==> src/rtl/rx_demux_pkg.sv <==
// Shared definitions for the symbol receive demux: lock FSM encoding and
// the default alignment / skip symbol values.
package rx_demux_pkg;

    typedef enum logic [1:0] {
        ST_IDLE    = 2'd0,
        ST_SYNC    = 2'd1,
        ST_ALIGNED = 2'd2
    } rx_state_e;

    localparam logic [7:0] COM_SYM   = 8'hBC;
    localparam logic [7:0] SKP_SYM   = 8'h1C;
    localparam int         GAP_LIMIT = 4;

endpackage

==> src/rtl/rx_lock_fsm.sv <==
// Comma detection and lock tracking: counts consecutive valid COM symbols to
// acquire alignment and drops lock after GAP_LIMIT idle cycles.
module rx_lock_fsm
    import rx_demux_pkg::*;
#(
    parameter int               WIDTH      = 8,
    parameter logic [WIDTH-1:0] COM        = WIDTH'(COM_SYM),
    parameter int               LOCK_COUNT = 2
) (
    input  logic             clk,
    input  logic             rst,
    input  logic [WIDTH-1:0] sym,
    input  logic             sym_valid,
    output rx_state_e        state,
    output logic             locked
);

    localparam int             CW       = $clog2(LOCK_COUNT + 1);
    localparam logic [CW-1:0]  LOCK_MAX = CW'(LOCK_COUNT);
    localparam logic [2:0]     GAP_MAX  = 3'(GAP_LIMIT);

    rx_state_e     state_next;
    logic [CW-1:0] com_cnt, com_cnt_next;
    logic [2:0]    gap_cnt, gap_cnt_next;
    logic          is_com;

    assign is_com = (sym == COM);

    always_ff @(posedge clk or posedge rst) begin
        if (rst) begin
            state   <= ST_IDLE;
            com_cnt <= '0;
            gap_cnt <= '0;
            locked  <= 1'b0;
        end else begin
            state   <= state_next;
            com_cnt <= com_cnt_next;
            gap_cnt <= gap_cnt_next;
            locked  <= (state_next == ST_ALIGNED);
        end
    end

    always_comb begin
        state_next   = state;
        com_cnt_next = com_cnt;
        gap_cnt_next = gap_cnt;
        // The gap count only has meaning while aligned; start each lock fresh.
        if (state != ST_ALIGNED) gap_cnt_next = '0;
        if (sym_valid) begin
            case (state)
                ST_IDLE: begin
                    if (is_com) begin
                        com_cnt_next = CW'(1);
                        state_next   = (LOCK_COUNT <= 1) ? ST_ALIGNED : ST_SYNC;
                    end
                end
                ST_SYNC: begin
                    if (!is_com) begin
                        com_cnt_next = '0;
                        state_next   = ST_IDLE;
                    end else if (com_cnt >= LOCK_MAX - 1'b1) begin
                        com_cnt_next = LOCK_MAX;
                        state_next   = ST_ALIGNED;
                    end else begin
                        com_cnt_next = com_cnt + 1'b1;
                    end
                end
                ST_ALIGNED: gap_cnt_next = '0;
                default:    state_next   = ST_IDLE;
            endcase
        end else if (state == ST_ALIGNED) begin
            if (gap_cnt >= GAP_MAX - 1'b1) begin
                gap_cnt_next = GAP_MAX;
                com_cnt_next = '0;
                state_next   = ST_IDLE;
            end else begin
                gap_cnt_next = gap_cnt + 1'b1;
            end
        end
    end

endmodule

==> src/rtl/rx_demux.sv <==
// Receive demux: strips COM/SKP framing from an aligned symbol stream and
// forwards payload symbols with one cycle of registered latency.
module rx_demux
    import rx_demux_pkg::*;
#(
    parameter int               WIDTH      = 8,
    parameter logic [WIDTH-1:0] COM        = WIDTH'(COM_SYM),
    parameter logic [WIDTH-1:0] SKP        = WIDTH'(SKP_SYM),
    parameter int               LOCK_COUNT = 2
) (
    input  logic             CLK,
    input  logic             RESET,
    input  logic [WIDTH-1:0] Rx_buffer,
    input  logic             VALID,
    output logic             VALID_OUT,
    output logic [WIDTH-1:0] DATA,
    output logic             LOCKED
);

    // VALID qualifies Rx_buffer for the current cycle only; there is no
    // backpressure. VALID_OUT qualifies DATA exactly one cycle after sampling.
    rx_state_e lock_state;
    logic      fwd;

    rx_lock_fsm #(
        .WIDTH      (WIDTH),
        .COM        (COM),
        .LOCK_COUNT (LOCK_COUNT)
    ) u_lock_fsm (
        .clk       (CLK),
        .rst       (RESET),
        .sym       (Rx_buffer),
        .sym_valid (VALID),
        .state     (lock_state),
        .locked    (LOCKED)
    );

    assign fwd = VALID && (lock_state == ST_ALIGNED) &&
                 (Rx_buffer != COM) && (Rx_buffer != SKP);

    always_ff @(posedge CLK or posedge RESET) begin
        if (RESET) begin
            VALID_OUT <= 1'b0;
            DATA      <= '0;
        end else begin
            VALID_OUT <= fwd;
            if (fwd) DATA <= Rx_buffer;
        end
    end

endmodule

==> config.mk <==
export PLATFORM = ihp-sg13g2
export DESIGN_NAME = rx_demux
export DESIGN_NICKNAME = d
export VERILOG_FILES = /design/src/rtl/rx_demux_pkg.sv /design/src/rtl/rx_lock_fsm.sv /design/src/rtl/rx_demux.sv
export SDC_FILE = /design/constraint.sdc
export NUM_CORES = 1
export LEC_CHECK = 0
export BUFFER_PORTS_ARGS = -buffer_cell sg13g2_buf_2
export CORE_AREA = 18 18 81 84
export CTS_CLUSTER_DIAMETER = 50
export DETAILED_ROUTE_END_ITERATION = 10
export DIE_AREA = 0 0 99 102
export PLACE_DENSITY = 0.57
export SETUP_SLACK_MARGIN = 0.15
export SYNTH_ARGS = -nofsm -noshare
export SYNTH_HDL_FRONTEND = slang
export SYNTH_HIERARCHICAL = 1
export SYNTH_SLANG_ARGS = --single-unit
==> constraint.sdc <==
create_clock -name CLK -period 1.1 [get_ports CLK]
set_input_delay 0 -clock CLK [delete_from_list [all_inputs] [get_ports CLK]]
set_output_delay 0 -clock CLK [all_outputs]
set_load 0.005 [all_outputs]
==> ihp-sg13g2_excerpts/config.mk <==
# From ihp-sg13g2/config.mk (excerpt)
# The design's config.mk overrides what is set with ?=.
export DONT_USE_CELLS += \
sg13g2_lgcp_1 \
sg13g2_sighold \
sg13g2_slgcp_1 \
sg13g2_dfrbp_2
export IO_PLACER_V ?= Metal2
export IO_PLACER_H ?= Metal3
export CORE_MARGIN ?= 17.5
export PLACE_DENSITY ?= 0.65
export MIN_ROUTING_LAYER    ?= Metal2
export MAX_ROUTING_LAYER    ?= Metal5
==> ihp-sg13g2_excerpts/tech.lef <==
# From ihp-sg13g2/lef/sg13g2_tech.lef (excerpt)
LAYER Metal2
  TYPE ROUTING ;
  DIRECTION VERTICAL ;
  PITCH 0.48 ;
  WIDTH 0.20 ;
END Metal2
LAYER Metal3
  TYPE ROUTING ;
  DIRECTION HORIZONTAL ;
  PITCH 0.42 ;
  WIDTH 0.20 ;
END Metal3
LAYER Metal4
  TYPE ROUTING ;
  DIRECTION VERTICAL ;
  PITCH 0.48 ;
  WIDTH 0.20 ;
END Metal4
LAYER Metal5
  TYPE ROUTING ;
  DIRECTION HORIZONTAL ;
  PITCH 0.42 ;
  WIDTH 0.20 ;
END Metal5
# From ihp-sg13g2/lef/sg13g2_stdcell.lef (excerpt)
SITE CoreSite
  CLASS CORE ;
  SIZE 0.48 BY 3.78 ;
END CoreSite
==> ihp-sg13g2_excerpts/setRC.tcl <==
# From ihp-sg13g2/setRC.tcl (excerpt)
# kohm/um and pF/um, for estimates until the routed wires are extracted.
set_layer_rc -layer Metal2 -resistance 2.53519E-03 -capacitance 1.69121E-04
set_layer_rc -layer Metal3 -resistance 1.54329E-03 -capacitance 1.82832E-04
set_layer_rc -layer Metal4 -resistance 6.31424E-04 -capacitance 1.66454E-04
set_layer_rc -layer Metal5 -resistance 6.84051E-04 -capacitance 8.57431E-05
set_wire_rc -signal -resistance 2.07259E-03 -capacitance 1.73072E-04
set_wire_rc -clock -resistance 2.48603E-03 -capacitance 1.44812E-04
==> ihp-sg13g2_excerpts/cells.lib <==
/* Parts of the Liberty data used for synthesis and timing (excerpt, values as in the source). It
   holds, for a selection of cell families, the type with the most instances after synthesis (run
   1). It also covers part of the worst setup path after synthesis (run 1). Some of that path's arcs
   have their delay table, in full. Where several tables fit an arc's edges, the slowest sets its
   delay; tables that set no delay on this path are left out. Everything else is left out. */
/* ihp-sg13g2/lib/sg13g2_stdcell_typ_1p20V_25C.lib */
library (sg13g2_stdcell_typ_1p20V_25C) {
  delay_model : table_lookup;
  capacitive_load_unit (1,pf);
  leakage_power_unit : "1pW";
  time_unit : "1ns";
  voltage_unit : "1V";
  input_threshold_pct_fall : 50;
  input_threshold_pct_rise : 50;
  nom_temperature : 25;
  nom_voltage : 1.2;
  output_threshold_pct_fall : 50;
  output_threshold_pct_rise : 50;
  slew_lower_threshold_pct_fall : 20;
  slew_lower_threshold_pct_rise : 20;
  slew_upper_threshold_pct_fall : 80;
  slew_upper_threshold_pct_rise : 80;
  operating_conditions (sg13g2_stdcell_typ_1p20V_25C) {
    process : 1;
    temperature : 25;
    voltage : 1.2;
  }
  lu_table_template (TIMING_DELAY_7x7ds1) {
    variable_1 : input_net_transition;
    variable_2 : total_output_net_capacitance;
  }
  cell (sg13g2_a22oi_1) {
    area : 10.8486;
    cell_leakage_power : 138.865;
    pin (Y) {
      direction : "output";
      function : "!((A1*A2)+(B1*B2))";
    }
    pin (A1) {
      direction : "input";
      capacitance : 0.00310361;
    }
    pin (A2) {
      direction : "input";
      capacitance : 0.00309569;
    }
    pin (B1) {
      direction : "input";
      capacitance : 0.00303787;
    }
    pin (B2) {
      direction : "input";
      capacitance : 0.00301539;
    }
  }
  cell (sg13g2_and3_1) {
    area : 12.7008;
    pin (X) {
      direction : "output";
      function : "(A*B*C)";
      timing () {
        related_pin : "B";
        timing_sense : positive_unate;
        timing_type : combinational;
        cell_fall (TIMING_DELAY_7x7ds1) {
          index_1 ("0.0186, 0.0966, 0.174, 0.3294, 0.6408, 1.263, 2.5074");
          index_2 ("0.001, 0.0234, 0.039, 0.0648, 0.108, 0.18, 0.3");
          values ( \
            "0.0656577, 0.1233, 0.158554, 0.216025, 0.312122, 0.472035, 0.738394", \
            "0.102498, 0.161188, 0.196473, 0.254147, 0.350312, 0.510173, 0.776378", \
            "0.126763, 0.187159, 0.222501, 0.280332, 0.376346, 0.536444, 0.802641", \
            "0.161503, 0.22569, 0.261164, 0.319097, 0.415339, 0.575236, 0.841622", \
            "0.20901, 0.28044, 0.316142, 0.374215, 0.47055, 0.62985, 0.896479", \
            "0.266823, 0.351106, 0.388785, 0.446504, 0.542639, 0.702145, 0.968107", \
            "0.333945, 0.437544, 0.479415, 0.539161, 0.636429, 0.795597, 1.06211" \
          );
        }
      }
    }
    pin (A) {
      direction : "input";
      capacitance : 0.00253572;
    }
    pin (B) {
      direction : "input";
      capacitance : 0.00251441;
    }
    pin (C) {
      direction : "input";
      capacitance : 0.00252248;
    }
  }
  cell (sg13g2_buf_1) {
    area : 7.2576;
    pin (X) {
      direction : "output";
      function : "A";
      timing () {
        related_pin : "A";
        timing_sense : positive_unate;
        timing_type : combinational;
        cell_fall (TIMING_DELAY_7x7ds1) {
          index_1 ("0.0186, 0.0966, 0.174, 0.3294, 0.6408, 1.263, 2.5074");
          index_2 ("0.001, 0.0234, 0.039, 0.0648, 0.108, 0.18, 0.3");
          values ( \
            "0.0526983, 0.107891, 0.142774, 0.200168, 0.296146, 0.455843, 0.722237", \
            "0.0854813, 0.142136, 0.177085, 0.234525, 0.330515, 0.491617, 0.756459", \
            "0.105421, 0.163464, 0.198522, 0.256115, 0.352066, 0.511884, 0.778005", \
            "0.132725, 0.194589, 0.229552, 0.287209, 0.383192, 0.54323, 0.809102", \
            "0.16867, 0.237272, 0.27227, 0.32979, 0.425438, 0.585066, 0.851331", \
            "0.212305, 0.292907, 0.329177, 0.387075, 0.482603, 0.641712, 0.908017", \
            "0.262584, 0.362418, 0.402889, 0.463657, 0.559591, 0.719389, 0.985341" \
          );
        }
      }
    }
    pin (A) {
      direction : "input";
      capacitance : 0.00226339;
    }
  }
  cell (sg13g2_dfrbpq_1) {
    area : 48.9888;
    cell_leakage_power : 510.516;
    pin (Q) {
      direction : "output";
      function : "IQ";
    }
    pin (CLK) {
      direction : "input";
      capacitance : 0.00276968;
    }
    pin (D) {
      direction : "input";
      capacitance : 0.00141962;
    }
    pin (RESET_B) {
      direction : "input";
      capacitance : 0.00508666;
    }
    ff (IQ,IQN) {
      clear : "RESET_B'";
      clocked_on : "CLK";
      next_state : "D";
    }
  }
  cell (sg13g2_inv_1) {
    area : 5.4432;
    cell_leakage_power : 63.0032;
    pin (Y) {
      direction : "output";
      function : "!(A)";
    }
    pin (A) {
      direction : "input";
      capacitance : 0.00286745;
    }
  }
  cell (sg13g2_mux2_1) {
    area : 18.144;
    pin (X) {
      direction : "output";
      function : "(!S*A0)+(S*A1)";
      timing () {
        related_pin : "S";
        timing_sense : negative_unate;
        timing_type : combinational;
        when : "(A0 * !A1)";
        cell_fall (TIMING_DELAY_7x7ds1) {
          index_1 ("0.0186, 0.0966, 0.174, 0.3294, 0.6408, 1.263, 2.5074");
          index_2 ("0.001, 0.0234, 0.039, 0.0648, 0.108, 0.18, 0.3");
          values ( \
            "0.138607, 0.204684, 0.240811, 0.299048, 0.395457, 0.555442, 0.821987", \
            "0.171992, 0.237997, 0.274246, 0.332492, 0.428918, 0.58914, 0.855724", \
            "0.193266, 0.259153, 0.295551, 0.353757, 0.450214, 0.610351, 0.876965", \
            "0.223782, 0.289763, 0.326061, 0.384371, 0.480781, 0.640974, 0.90745", \
            "0.268417, 0.334422, 0.370815, 0.429111, 0.525507, 0.685743, 0.952196", \
            "0.330238, 0.396961, 0.433315, 0.491585, 0.588106, 0.748273, 1.01484", \
            "0.412935, 0.481315, 0.517845, 0.576458, 0.672935, 0.833431, 1.0999" \
          );
        }
      }
    }
    pin (A0) {
      direction : "input";
      capacitance : 0.00278055;
    }
    pin (A1) {
      direction : "input";
      capacitance : 0.00288461;
    }
    pin (S) {
      direction : "input";
      capacitance : 0.00505031;
    }
  }
  cell (sg13g2_nand2b_1) {
    area : 9.072;
    cell_leakage_power : 128.618;
    pin (Y) {
      direction : "output";
      function : "!(!A_N*B)";
    }
    pin (A_N) {
      direction : "input";
      capacitance : 0.00224218;
    }
    pin (B) {
      direction : "input";
      capacitance : 0.00302537;
    }
  }
  cell (sg13g2_o21ai_1) {
    area : 9.072;
    cell_leakage_power : 126.64;
    pin (Y) {
      direction : "output";
      function : "!((A1+A2)*B1)";
    }
    pin (A1) {
      direction : "input";
      capacitance : 0.00337155;
    }
    pin (A2) {
      direction : "input";
      capacitance : 0.0033406;
    }
    pin (B1) {
      direction : "input";
      capacitance : 0.00320963;
    }
  }
}
Word-level counts from Yosys, hierarchy flattened --
Cells that the tools add are included.
Storage, ports and cells: flip-flop bits (word level) 17, input port bits 11, word-level logic and storage cells 45
Operators by class: $add $sub $neg 2, $lt $le $gt $ge 2, reduce and logical (&&, ||, !) cells 7, muxes and demuxes 19, eq/ne operators 9
Operators by type and width (count):
- $mux W2 | 12
- $mux W3 | 5
- $eq A8 B8 Y1 const B | 1
- $ne A8 B5 Y1 const B | 1
- $ne A8 B8 Y1 const B | 1
- $pmux W2 S3 | 1
- $eq A2 B2 Y1 const B | 2
- $pmux W2 S2 | 1
- $reduce_and A4 Y1 | 1
- $reduce_bool A2 Y1 | 2
- $add A3 B1 Y3 const B | 1
- $ge A3 B2 Y1 const B | 1
- $logic_and A1 B1 Y1 | 3
- $ne A3 B1 Y1 const B | 1
- $ne A3 B2 Y1 const B | 1
- $add A2 B1 Y2 const B | 1
- $eq A2 B1 Y1 const B | 1
- $ge A2 B1 Y1 const B | 1
- $logic_not A2 Y1 | 1
- $ne A2 B2 Y1 const B | 1

Longest topological paths before layout --
Gate-level depths: netlist (run 1).
word-level depth 6, gate-level depth with buffers 5

By module --
The synthesis (run 1) kept the hierarchy.
Modules (own cells, without submodules):
- rx_demux | cells each 48, instances 1, area each 807.3 um^2
- rx_lock_fsm | cells each 40, instances 1, area each 698.5 um^2

Worst setup path before layout (run 1) --
No wires, ideal clock.
path type reg-to-reg, start point register u_lock_fsm.state[0], end point register DATA[6], clock period less this slack 0.901 ns, setup time 0.122 ns, data arrival time 0.779 ns, setup slack 0.199 ns, buffers on the path 1, stages on the path, launching flop included 6, path through dfrbpq_1 -> inv_1 -> and3_1 -> buf_1 -> o21ai_1 -> mux2_1
Between the ends: word-level cells in the longest chain between the ends 4
RTL lines:
- from (decl) | line rx_lock_fsm.sv:14 | output rx_state_e state,
- from (signal assigned) | line rx_lock_fsm.sv:36 | state <= state_next;
- $eq A2 B2 Y1 | line rx_demux.sv:38 | assign fwd = VALID && (lock_state == ST_ALIGNED) &&
- $logic_and A1 B1 Y1 (2 in series) | line rx_demux.sv:38
- $logic_and A1 B1 Y1 | line rx_demux.sv:39 | (Rx_buffer != COM) && (Rx_buffer != SKP);
- to (signal assigned) | line rx_demux.sv:47 | if (fwd) DATA <= Rx_buffer;
- to (decl) | line rx_demux.sv:16 | output logic [WIDTH-1:0] DATA,
No other way between the ends. A chain may end at the register's enable or synchronous reset.

Final worst setup path (run 1) --
start point register u_lock_fsm.state[1], end point register DATA[6]
Same word-level chain as after synthesis.

Cells and area after synthesis (run 1), for the excerpt's cell types --
Instances and area:
- dfrbpq_1 | count 17, total area 832.8 um^2
- inv_1 | count 12, total area 65.3 um^2
- a22oi_1 | count 5, total area 54.2 um^2
- nand2b_1 | count 5, total area 45.4 um^2
- o21ai_1 | count 5, total area 45.4 um^2
- mux2_1 | count 1, total area 18.1 um^2
- and3_1 | count 1, total area 12.7 um^2
- buf_1 | count 1, total area 7.3 um^2
- other types (18) | count 41, total area 424.6 um^2
- total | count 88, total area 1505.8 um^2

Cell delays on the worst setup path before layout (run 1) --
No wires, ideal clock.
Launch: path type reg-to-reg, clock arrival at the launching flip-flop 0.0000 ns
Arc by arc:
- dfrbpq_1 | timing arc CLK to Q, edge in and out rise to rise, input slew 0.0000 ns, load 0.0286 pF, cell delay 0.2269 ns, output arrival 0.2269 ns
- inv_1 | timing arc A to Y, edge in and out rise to fall, input slew 0.1240 ns, load 0.0025 pF, cell delay 0.0492 ns, output arrival 0.2761 ns
- and3_1 | timing arc B to X, edge in and out fall to fall, input slew 0.0333 ns, load 0.0022 pF, cell delay 0.0758 ns, output arrival 0.3519 ns
- buf_1 | timing arc A to X, edge in and out fall to fall, input slew 0.0200 ns, load 0.0200 pF, cell delay 0.1002 ns, output arrival 0.4521 ns
- o21ai_1 | timing arc B1 to Y, edge in and out fall to rise, input slew 0.0700 ns, load 0.0201 pF, cell delay 0.1190 ns, output arrival 0.5710 ns
- mux2_1 | timing arc S to X, edge in and out rise to fall, input slew 0.2440 ns, load 0.0014 pF, cell delay 0.2083 ns, output arrival 0.7793 ns
End of the path: data arrival time 0.7793 ns, data required time 0.9782 ns, setup slack 0.1990 ns

==> results of run 1 <==
[where the power goes]
| part | total [uW] | switching [uW] | internal (uW) |
|---|---|---|---|
| Clock | 239 | 141 | 98.5 |
| Combinational | 50.7 | 30.0 | 20.6 |
| Sequential | 818 | 1.36 | 816 |
| Total | 1110 | 172 | 936 |
[cell usage after synthesis, drive strengths merged]
| cell type | count | share of area |
|---|---|---|
| dfrbpq | 17 | 0.55 |
| inv | 12 | 0.043 |
| nor2 | 6 | 0.031 |
| a22oi | 5 | 0.036 |
| nand2b | 5 | 0.030 |
| nand3 | 5 | 0.030 |
| nor4 | 5 | 0.051 |
| o21ai | 5 | 0.030 |
| and2 | 4 | 0.024 |
| nand2 | 4 | 0.019 |
| or2 | 3 | 0.018 |
| a21o | 2 | 0.017 |
| a21oi | 2 | 0.012 |
| nand3b | 2 | 0.017 |
| nor2b | 2 | 0.014 |
| nor3 | 2 | 0.012 |
| a221oi | 1 | 0.0096 |
| and3 | 1 | 0.0084 |
| buf | 1 | 0.0048 |
| mux2 | 1 | 0.012 |
| nand4 | 1 | 0.0072 |
| xnor2 | 1 | 0.0096 |
| xor2 | 1 | 0.0096 |
[metal layers]
| metal | track usage | up-vias | part of all wire |
|---|---|---|---|
| Metal1 | - | 384 | - |
| Metal2 | 0.107 | 304 | 0.58 |
| Metal3 | 0.0628 | 10 | 0.40 |
| Metal4 | 0 | 0 | 0.018 |
| Metal5 | 0 | - | 0 |
[worst paths after layout]
path                                  startpoint                    end  slack (ns)  depth (start not counted)
max                          u_lock_fsm/state[1]                DATA[6]        0.25                          4
min                                 Rx_buffer[7]                DATA[5]       0.006                          2
max reg2reg                  u_lock_fsm/state[1]                DATA[6]        0.25                          4
min reg2reg                u_lock_fsm/gap_cnt[2]  u_lock_fsm/gap_cnt[0]        0.29                          1
max in group asynchronous                  RESET                DATA[6]        0.74                          3
min in group asynchronous                  RESET                DATA[7]        0.17                          2
[stage by stage]
stage,util,cell area (um2)
after floorplan,-,1510
after global placement,0.424,1700
after detailed placement,0.424,1700
after CTS,0.440,1760
after global routing,0.451,1810
final,0.451,1810
[sequential cells by signal (all words and copies together), names as in the netlist]
signal	flops
VALID_OUT	1
u_lock_fsm/state	2
u_lock_fsm/com_cnt	2
u_lock_fsm/locked	1
DATA	8
u_lock_fsm/gap_cnt	3
[logic make-up after synthesis]
family	count (synthesis)	share of synthesized area
AOI/OAI and AO/OA	15	0.105
buffers and inverters	13	0.0482
xor gates and xnor gates	2	0.0193
DFF	17	0.553
and+or+nand+nor	40	0.263
muxes	1	0.0120
[final cells by class]
| class | count | area [um2] |
|---|---|---|
| Clock inverter | 3 | 16.3 |
| Timing Repair Buffer | 27 | 247 |
| Fill cell | 254 | 2200 |
| Clock buffer | 5 | 45.4 |
| Multi-Input combinational cell | 58 | 601 |
| Inverter | 12 | 65.3 |
| Sequential cell | 17 | 833 |
==> results.json, run 1 <==
{
  "ctsHoldBuffers": 0,
  "tap_cells": 0,
  "dpl_worst_slack_ns": 0.170,
  "rsz0062_at_grt": "false",
  "die_w_um": 99,
  "drv_cap": 0,
  "avgViaCountPerCell": 5.72,
  "initial_core_util": 0.376,
  "crit_chain": "and3_1 > o21ai_1 > buf_4 > mux2_1",
  "routed_wl_mm": 2.68,
  "dp_hpwl_mm": 2.14,
  "hold-worst-slack_ns": 0.00636,
  "cts.sinks": 17,
  "drv_fanout": 0,
  "track_usage": 0.0413,
  "metal2_length_mm": 1.56,
  "cts_made_buffers": 5,
  "drc": 0,
  "max_freq_mhz": 1180,
  "final_antenna_net_count": 0,
  "avgSynthCellArea_um2": 17.1,
  "setup_tns_ns": 0,
  "dr.pass1.iters": 4,
  "cp-end-kind": "flop",
  "first_iter_violations": 61,
  "relSlewSlack": 0.906,
  "grt_max_degree": 9,
  "io_pins": 21,
  "metal4_length_um": 47,
  "die_h_um": 102,
  "finalSetupViolations": 0,
  "layout_commonest_cell": "buf_2",
  "coreArea_mm2": 0.00401,
  "diodes": 0,
  "wl_per_cell_um": 22.0,
  "antenna_found_initial": 0,
  "globalplace.congestion": 0.481,
  "synthDistinctLibCells": 26,
  "cts_tree": "done",
  "finalPower_uw": 1110,
  "critPathLaunchType": "flop",
  "power_leakage_uw": 0.144,
  "worstPathArrival_ns": 0.92,
  "clock_skew_ns": 0.00677,
  "synth_area_mm2": 0.00151,
  "crit_fanout": 7,
  "grt_pass1_wl_mm": 4.45,
  "clk_path_buf_depth": 2,
  "io_buffers": 20,
  "tightest_slew_ns": 0.235,
  "synth-seq-cells": 17,
  "fin_nets": 132,
  "timing.critical_path.max_delay_family": "flip-flops",
  "cts_setup_buffers": 0,
  "clock_latency_ns": 0.18,
  "rows": 17,
  "slew_violations": 0,
  "syn-num-nets": 99,
  "vdd_drop_max_mv": 10.8,
  "cts.clk_slew.worst_paths_ns": 0.06,
  "yosysSeqAreaShare": 0.553,
  "critical_path.slowest_cell": "dfrbpq_1",
  "wl_metal3_mm": 1.07,
  "hold_violations": 0,
  "final.setup.worst_slack_ns": 0.249,
  "syn_inst": 88,
  "yosysWarnings": 4,
  "worstSetupPathType": "flop to flop",
  "placedCellCount": 110,
  "power.density_mw_per_mm2": 613,
  "path_buf_inv": 1,
  "cts_root_buf": "buf_2",
  "required_ns": 1.17,
  "syn2layout_area_growth_pct": 20.0,
  "grt_overflow_total": 0,
  "layout_common_cells": "buf_2, dfrbpq_1, inv_1",
  "final_cells": 122,
  "slowest_delay_ns": 0.22,
  "htree_levels": 2,
  "period_share": 0.773,
  "hp-class": "primary input to flop",
  "outcome": "finished clean",
  "die-area_mm2": 0.0101,
  "cts-resized-gates": 0,
  "grt_pass1_vias": 714,
  "drive_above_1_share": 0.254,
  "period_minus_slack_ns": 0.851,
  "vias": 698
}
No activity file was read; power rests on OpenSTA's default activity.
==> run 2, diff against run 1 <==
--- a/config.mk
+++ b/config.mk
@@ -5,12 +5,13 @@
 export SDC_FILE = /design/constraint.sdc
 export NUM_CORES = 1
 export LEC_CHECK = 0
+export ABC_AREA = 1
 export BUFFER_PORTS_ARGS = -buffer_cell sg13g2_buf_2
 export CORE_AREA = 18 18 81 84
 export CTS_CLUSTER_DIAMETER = 50
 export DETAILED_ROUTE_END_ITERATION = 10
 export DIE_AREA = 0 0 99 102
-export PLACE_DENSITY = 0.57
+export PLACE_DENSITY = 0.58
 export SETUP_SLACK_MARGIN = 0.15
 export SYNTH_ARGS = -nofsm -noshare
 export SYNTH_HDL_FRONTEND = slang
==> constraint.sdc (replaced) <==
create_clock -name CLK -period 0.85 [get_ports CLK]
set_input_delay 0 -clock CLK [delete_from_list [all_inputs] [get_ports CLK]]
set_output_delay 0 -clock CLK [all_outputs]
set_load 0.005 [all_outputs]
==> run 2 against run 1 <==
Area after synthesis grew 1.7%. Die area is the same. Design area grew 13%. Clock skew shrank 0.0041 ns. Flip-flop and latch count is the same. Utilization grew 5.7 points. Maximum frequency grew 12%. Combinational power grew 50%.
==> results.json, run 2 <==
{
  "outcome": "finished clean",
  "reg2reg_from": "u_lock_fsm/state[0]",
  "synth_most_common_cell": "nand2_1",
  "io_buffers": 20,
  "clock_skew_ns": 0.00265,
  "cts_made_buffers": 5,
  "max_freq_mhz": 1320,
  "synthMuxAreaShare": 0,
  "synth-compound-area-share": 0.0296,
  "vias": 761,
  "drv_fanout": 0,
  "synth_common_cells": "nand2_1, dfrbpq_1, nand3_1",
  "power_leakage_uw": 0.131,
  "avgViaCountPerCell": 5.28,
  "wl_metal3_mm": 1.25,
  "cts.clk_slew.worst_paths_ns": 0.06,
  "io_pins": 21,
  "reg2reg_slack_ns": 0.09,
  "hp-start": "Rx_buffer[3]",
  "vdd_drop_max_mv": 5.24,
  "yosysWarnings": 4,
  "clock_latency_ns": 0.19,
  "final_antenna_net_count": 0,
  "register_area_um2": 836,
  "track_usage": 0.0441,
  "worstSetupPathType": "flop to flop",
  "yosysTopAreaCellShare": 0.544,
  "nFillCells": 253,
  "drc": 0,
  "rsz0062_at_grt": "true",
  "synth_comb_area_leader": "simple AND/OR/NAND/NOR gates",
  "period_share": 0.890,
  "grt_overflow_total": 0,
  "required_ns": 0.93,
  "cts_root_buf": "buf_2",
  "yosys-top-cells-area": "dfrbpq_1, nand2_1, nand3_1",
  "synth_area_mm2": 0.00153,
  "grt_pass1_wl_mm": 4.83,
  "routed_wl_mm": 2.87,
  "finalSetupViolations": 0,
  "drive_above_1_share": 0.438,
  "yosys.area_share.simple": 0.372,
  "p_seq_frac": 0.738,
  "reg.largest.list": "DATA x8, u_lock_fsm/gap_cnt x3",
  "fin_nets": 154,
  "hold_violations": 0,
  "first_iter_violations": 46,
  "dr.pass1.iters": 4,
  "synth_top_area_cell": "dfrbpq_1",
  "globalplace.congestion": 0.476,
  "cts_tree": "done",
  "post-route-util": 0.508,
  "htree_levels": 2,
  "antenna_found_initial": 0,
  "die_h_um": 102,
  "reg2reg_depth": 6,
  "hold_depth": 3,
  "power.switching_uw": 224,
  "combPwrFrac": 0.052,
  "dp_hpwl_mm": 2.11,
  "cp-end-kind": "flop",
  "syn-num-nets": 111,
  "slew_violations": 0,
  "cts.sinks": 17,
  "synth_xor_area_frac": 0,
  "critPathLaunchType": "flop",
  "avgSynthCellArea_um2": 15.3,
  "period_minus_slack_ns": 0.757,
  "worstPathArrival_ns": 0.84,
  "multiInputGateArea_um2": 679,
  "metal2_length_mm": 1.58,
  "top_register": "DATA",
  "clk_path_buf_depth": 2,
  "diodes": 0,
  "power.density_mw_per_mm2": 719,
  "syn_inst": 100,
  "synthDistinctLibCells": 17,
  "yosys_most_used_dff": "dfrbpq_1",
  "initial_core_util": 0.382,
  "p_int_uw": 1240,
  "tap_cells": 0,
  "grt_pass1_vias": 821,
  "hold_end": "DATA[3]",
  "coreArea_mm2": 0.00401,
  "metal4_length_um": 41,
  "layout_common_cells": "buf_2, nand2_2, dfrbpq_1, nand3_1, inv_1",
  "reg2reg_to": "DATA[6]",
  "tightest_slew_ns": 0.232,
  "relSlewSlack": 0.907,
  "rows": 17,
  "power.clock.fraction": 0.210,
  "layout_commonest_cell": "buf_2",
  "hp-class": "primary input to flop",
  "yosysSeqAreaShare": 0.544,
  "wl_per_cell_um": 20.0,
  "sw_frac_of_total": 0.153,
  "setup_tns_ns": 0,
  "syn2layout_area_growth_pct": 33.1,
  "synth-seq-cells": 17,
  "grt_max_degree": 9,
  "die-area_mm2": 0.0101,
  "die_w_um": 99,
  "largest_reg_flops": 8,
  "crit_fanout": 6,
  "drv_cap": 0
}
-- run 2: cell types whose count changed in the layout (fill, tap and decap cells not counted), moves of 3 or more --
cell / previous run / this run
nand3_1: 5 / 15
or2_1: 3 / 0
and2_1: 4 / 1
nor3_2: 0 / 4
a22oi_1: 5 / 0
buf_8: 0 / 3
nand2_2: 0 / 18
nor4_1: 3 / 0
buf_1: 5 / 9
dlygate4sd3_1: 0 / 3
nand2_1: 4 / 12
nand2b_1: 5 / 2
-- run 2: metrics by stage --
stage	instances	total power [uW]	hold slack (ns)	worst slack (ns)	cell area, um2
after floorplan	100	1130	0.0738	0.105	1530
after global placement	124	1160	0.194	0.0784	1750
after detailed placement	124	1170	0.198	0.0708	1750
after CTS	142	1470	0.0114	0.100	1940
after global routing	144	1510	0.00305	0.0341	2040
final	144	1460	0.0166	0.0931	2040
-- run 2: per-layer routing --
layer / global-route usage / vias up / part of all wire
Metal1: - / 417 / -
Metal2: 0.109 / 335 / 0.55
Metal3: 0.0710 / 9 / 0.43
Metal4: 0 / 0 / 0.014
Metal5: 0 / - / 0
-- run 2: power groups by stage --
stage / Combinational [uW] / Sequential, uW / Clock, uW
after floorplan: 31.5 / 1100 / 0
after global placement: 65.4 / 1100 / 0
after detailed placement: 66.5 / 1100 / 0
after CTS: 75.5 / 1080 / 317
after global routing: 84.2 / 1080 / 351
final: 76.0 / 1080 / 307
-- run 2: repair_timing --
| item | in CTS | in global routing |
|---|---|---|
| pin swaps | 7 | 4 |
| hold buffers | 3 | 0 |
| setup buffers | 7 | 2 |
| gates resized for setup | 7 | 17 |
| endpoints found under the hold margin | 3 | 0 |
| setup endpoints to repair | 12 | 17 |
-- run 2: cells by family after synthesis --
kind of cell / count (synthesis)
and+or+nand+nor: 64
DFF: 17
buffers and inverters: 14
AOI/OAI and AO/OA: 5
-- run 2: layout make-up --
| cell class | instances | share of cell area |
|---|---|---|
| timing repair buffer | 36 | 0.184 |
| clock buffer | 5 | 0.0223 |
| multi-input combinational | 69 | 0.333 |
| inverter | 14 | 0.0419 |
| clock inverter | 3 | 0.00801 |
| sequential | 17 | 0.411 |
-- run 2: worst max-delay path, stage by stage, from the launching register on --
cell	delay [ns]
dfrbpq_2	0.20
nand2b_1	0.10
nor2b_2	0.09
nand2_2	0.09
buf_8	0.10
nand2_2	0.03
nand2_2	0.04
-- run 2: worst max-delay path by stage --
| stage | start | end | cells after the start |
|---|---|---|---|
| CTS | u_lock_fsm/state[0] | DATA[6] | 6 |
| detailed placement | u_lock_fsm/state[1] | DATA[3] | 4 |
| floorplan | u_lock_fsm/state[0] | DATA[0] | 5 |
| finish | u_lock_fsm/state[0] | DATA[6] | 6 |
| global placement | u_lock_fsm/state[0] | DATA[5] | 5 |
| global route | u_lock_fsm/state[0] | DATA[0] | 6 |
==> run 3, diff against run 2 <==
--- a/config.mk
+++ b/config.mk
@@ -11,9 +11,8 @@
 export CTS_CLUSTER_DIAMETER = 50
 export DETAILED_ROUTE_END_ITERATION = 10
 export DIE_AREA = 0 0 99 102
-export PLACE_DENSITY = 0.58
+export PLACE_DENSITY = 0.54
 export SETUP_SLACK_MARGIN = 0.15
 export SYNTH_ARGS = -nofsm -noshare
 export SYNTH_HDL_FRONTEND = slang
-export SYNTH_HIERARCHICAL = 1
 export SYNTH_SLANG_ARGS = --single-unit
==> run 3 against run 2 <==
Via count shrank 15%. Global-route usage shrank 0.52 points. Worst hold slack lost 0.0069 ns. Critical path depth is the same. Sequential power grew 30%. First-iteration DRC count shrank 28%. Synthesized cell count shrank 14%. Critical path type unchanged. Critical endpoint is now u_lock_fsm.locked. Clock-buffer cell count is the same. Clock skew grew 0.0063 ns. Die area is the same. Register-to-register slack lost 0.06 ns. Area after synthesis shrank 9.0%.
==> results.json, run 3 <==
{
  "critPathLaunchType": "flop",
  "fin_nets": 144,
  "finalPower_uw": 2070,
  "drc": 0,
  "final_cells": 134,
  "required_ns": 0.92,
  "cts_tree": "done",
  "slowest_delay_ns": 0.20,
  "final_antenna_net_count": 0,
  "worstPathArrival_ns": 0.89,
  "die_w_um": 99,
  "synth_top_area_cell": "dfrbpq_1",
  "drive_above_1_share": 0.351,
  "reg.largest.list": "DATA x8, u_lock_fsm.gap_cnt x3",
  "synth_common_cells": "dfrbpq_1, nand2_1, inv_1",
  "relSlewSlack": 0.911,
  "io_pins": 21,
  "clock_latency_ns": 0.19,
  "die_h_um": 102,
  "grt_pass1_wl_mm": 4.12,
  "htree_levels": 2,
  "yosysWarnings": 1,
  "design_area_mm2": 0.00190,
  "yosys-top-cells-area": "dfrbpq_1, nand2_1, o21ai_1",
  "cts_made_buffers": 5,
  "sw_frac_of_total": 0.189,
  "grt_pass1_vias": 692,
  "crit_chain": "buf_2 > nor2_2 > nand3_1 > buf_1 > o21ai_1 > nor2_1",
  "largest_reg_flops": 8,
  "vdd_drop_max_mv": 6.80,
  "dp_hpwl_mm": 1.82,
  "p_int_uw": 1680,
  "syn-num-nets": 97,
  "routed_wl_mm": 2.53,
  "yosys_most_used_dff": "dfrbpq_1",
  "clk_path_buf_depth": 2,
  "coreArea_mm2": 0.00401,
  "finalSetupViolations": 0,
  "p_seq_frac": 0.677,
  "tap_cells": 0,
  "period_share": 0.966,
  "worstSetupPathType": "flop to flop",
  "yosysSeqAreaShare": 0.598,
  "hp-class": "primary input to flop",
  "layout_common_cells": "buf_2, dfrbpq_1, inv_1",
  "drv_fanout": 0,
  "crit_fanout": 3,
  "drv_cap": 0,
  "rows": 17,
  "antenna_found_initial": 0,
  "grt_max_degree": 9,
  "cts.sinks": 17,
  "synthDistinctLibCells": 17,
  "dr.pass1.iters": 4,
  "grt_overflow_total": 0,
  "synth-seq-cells": 17,
  "synth_most_common_cell": "dfrbpq_1",
  "syn2layout_area_growth_pct": 36.3,
  "yosysTopAreaCellShare": 0.598,
  "synth_area_mm2": 0.00139,
  "timing.critical_path.max_delay_family": "simple AND/OR/NAND/NOR gates",
  "syn_inst": 86,
  "cts_root_buf": "buf_2",
  "first_iter_violations": 33,
  "path_buf_inv": 2,
  "power.density_mw_per_mm2": 1090,
  "globalplace.congestion": 0.475,
  "wl_per_cell_um": 18.9,
  "outcome": "finished clean",
  "track_usage": 0.0389,
  "io_buffers": 20,
  "power.clock.fraction": 0.147,
  "power_leakage_uw": 0.141,
  "slew_violations": 0,
  "avgViaCountPerCell": 4.84,
  "placedCellCount": 110,
  "layout_commonest_cell": "buf_2",
  "clock_skew_ns": 0.00895,
  "power.switching_uw": 392,
  "max_freq_mhz": 1220,
  "cts.clk_slew.worst_paths_ns": 0.05,
  "period_minus_slack_ns": 0.821,
  "top_register": "DATA",
  "place_area_mm2": 0.00163,
  "tightest_slew_ns": 0.223,
  "combPwrFrac": 0.175,
  "diodes": 0,
  "vias": 648,
  "avgSynthCellArea_um2": 16.2,
  "initial_core_util": 0.348,
  "die-area_mm2": 0.0101,
  "cp-end-kind": "flop",
  "rsz0062_at_grt": "true",
  "critical_path.slowest_cell": "dfrbpq_2",
  "hold_violations": 0
}
run 3: cell types whose count changed after synthesis, moves of 2 or more:
cell | before | now
nor3_1 | 1 | 5
nand2_2 | 5 | 1
nor2_2 | 2 | 0
o21ai_1 | 3 | 10
nor2b_1 | 0 | 3
nand2_1 | 25 | 14
nand3_1 | 15 | 6
nor3_2 | 3 | 1
run 3: tightest hold or removal path, stage by stage:
cell	delay (ns)
buf_2	0.06
inv_1	0.03
o21ai_1	0.06
run 3: per-stage QoR:
stage / setup slack, ns / setup TNS, ns / hold slack, ns / util
finish: 0.0287 / 0 / 0.00965 / 0.474
global route: -0.0551 / -0.169 / 0.000289 / 0.474
CTS: 0.0603 / 0 / 0.00321 / 0.461
detailed placement: 0.0342 / 0 / 0.184 / 0.406
global placement: 0.0121 / 0 / 0.182 / 0.406
floorplan: 0.132 / 0 / 0.102 / -
run 3: cells by family after synthesis:
logic type / after synthesis / share of synthesized area
buffers and inverters: 16 / 0.0755
flip-flops: 17 / 0.598
AND/OR/NAND/NOR: 41 / 0.247
AO/OA/AOI/OAI: 12 / 0.0794
run 3: power by group through the flow:
stage               Combinational [uW]  Sequential (uW)  Clock [uW]
global route                       411             1420         356
finish                             364             1400         306
floorplan                          136             1420           0
detailed placement                 324             1430           0
global placement                   325             1420           0
CTS                                361             1410         314
run 3: what timing repair did:
action	in CTS	in global routing
hold buffers	4	2
setup endpoints to repair	14	16
pin swaps	4	3
setup buffers	8	2
gates resized for setup	8	2
endpoints found under the hold margin	4	2
run 3: final timing paths:
check / from / to / slack (ns) / cells after the start
setup / recovery: u_lock_fsm.state[1] / u_lock_fsm.locked / 0.03 / 6
setup reg to reg: u_lock_fsm.state[1] / u_lock_fsm.locked / 0.03 / 6
hold / removal: Rx_buffer[3] / DATA[3] / 0.01 / 3
min in group asynchronous: RESET / DATA[6] / 0.21 / 2
max in group asynchronous: RESET / u_lock_fsm.gap_cnt[1] / 0.50 / 3
hold reg to reg: DATA[2] / DATA[2] / 0.29 / 2
run 3: layout make-up:
class	instances	area (um2)
repair buffers	41	430
clock inverters	3	16.3
clock buffers	5	45.4
fillers	248	2110
multi-input cells	53	477
flip-flops and latches	17	838
inverters	15	92.5
run 3: per-layer routing:
metal   routed length (um)  up-vias  GRT usage
Metal5                   0        -          0
Metal4                  20        0          0
Metal3                 983        5     0.0595
Metal2                1520      264      0.100
Metal1                   -      379          -
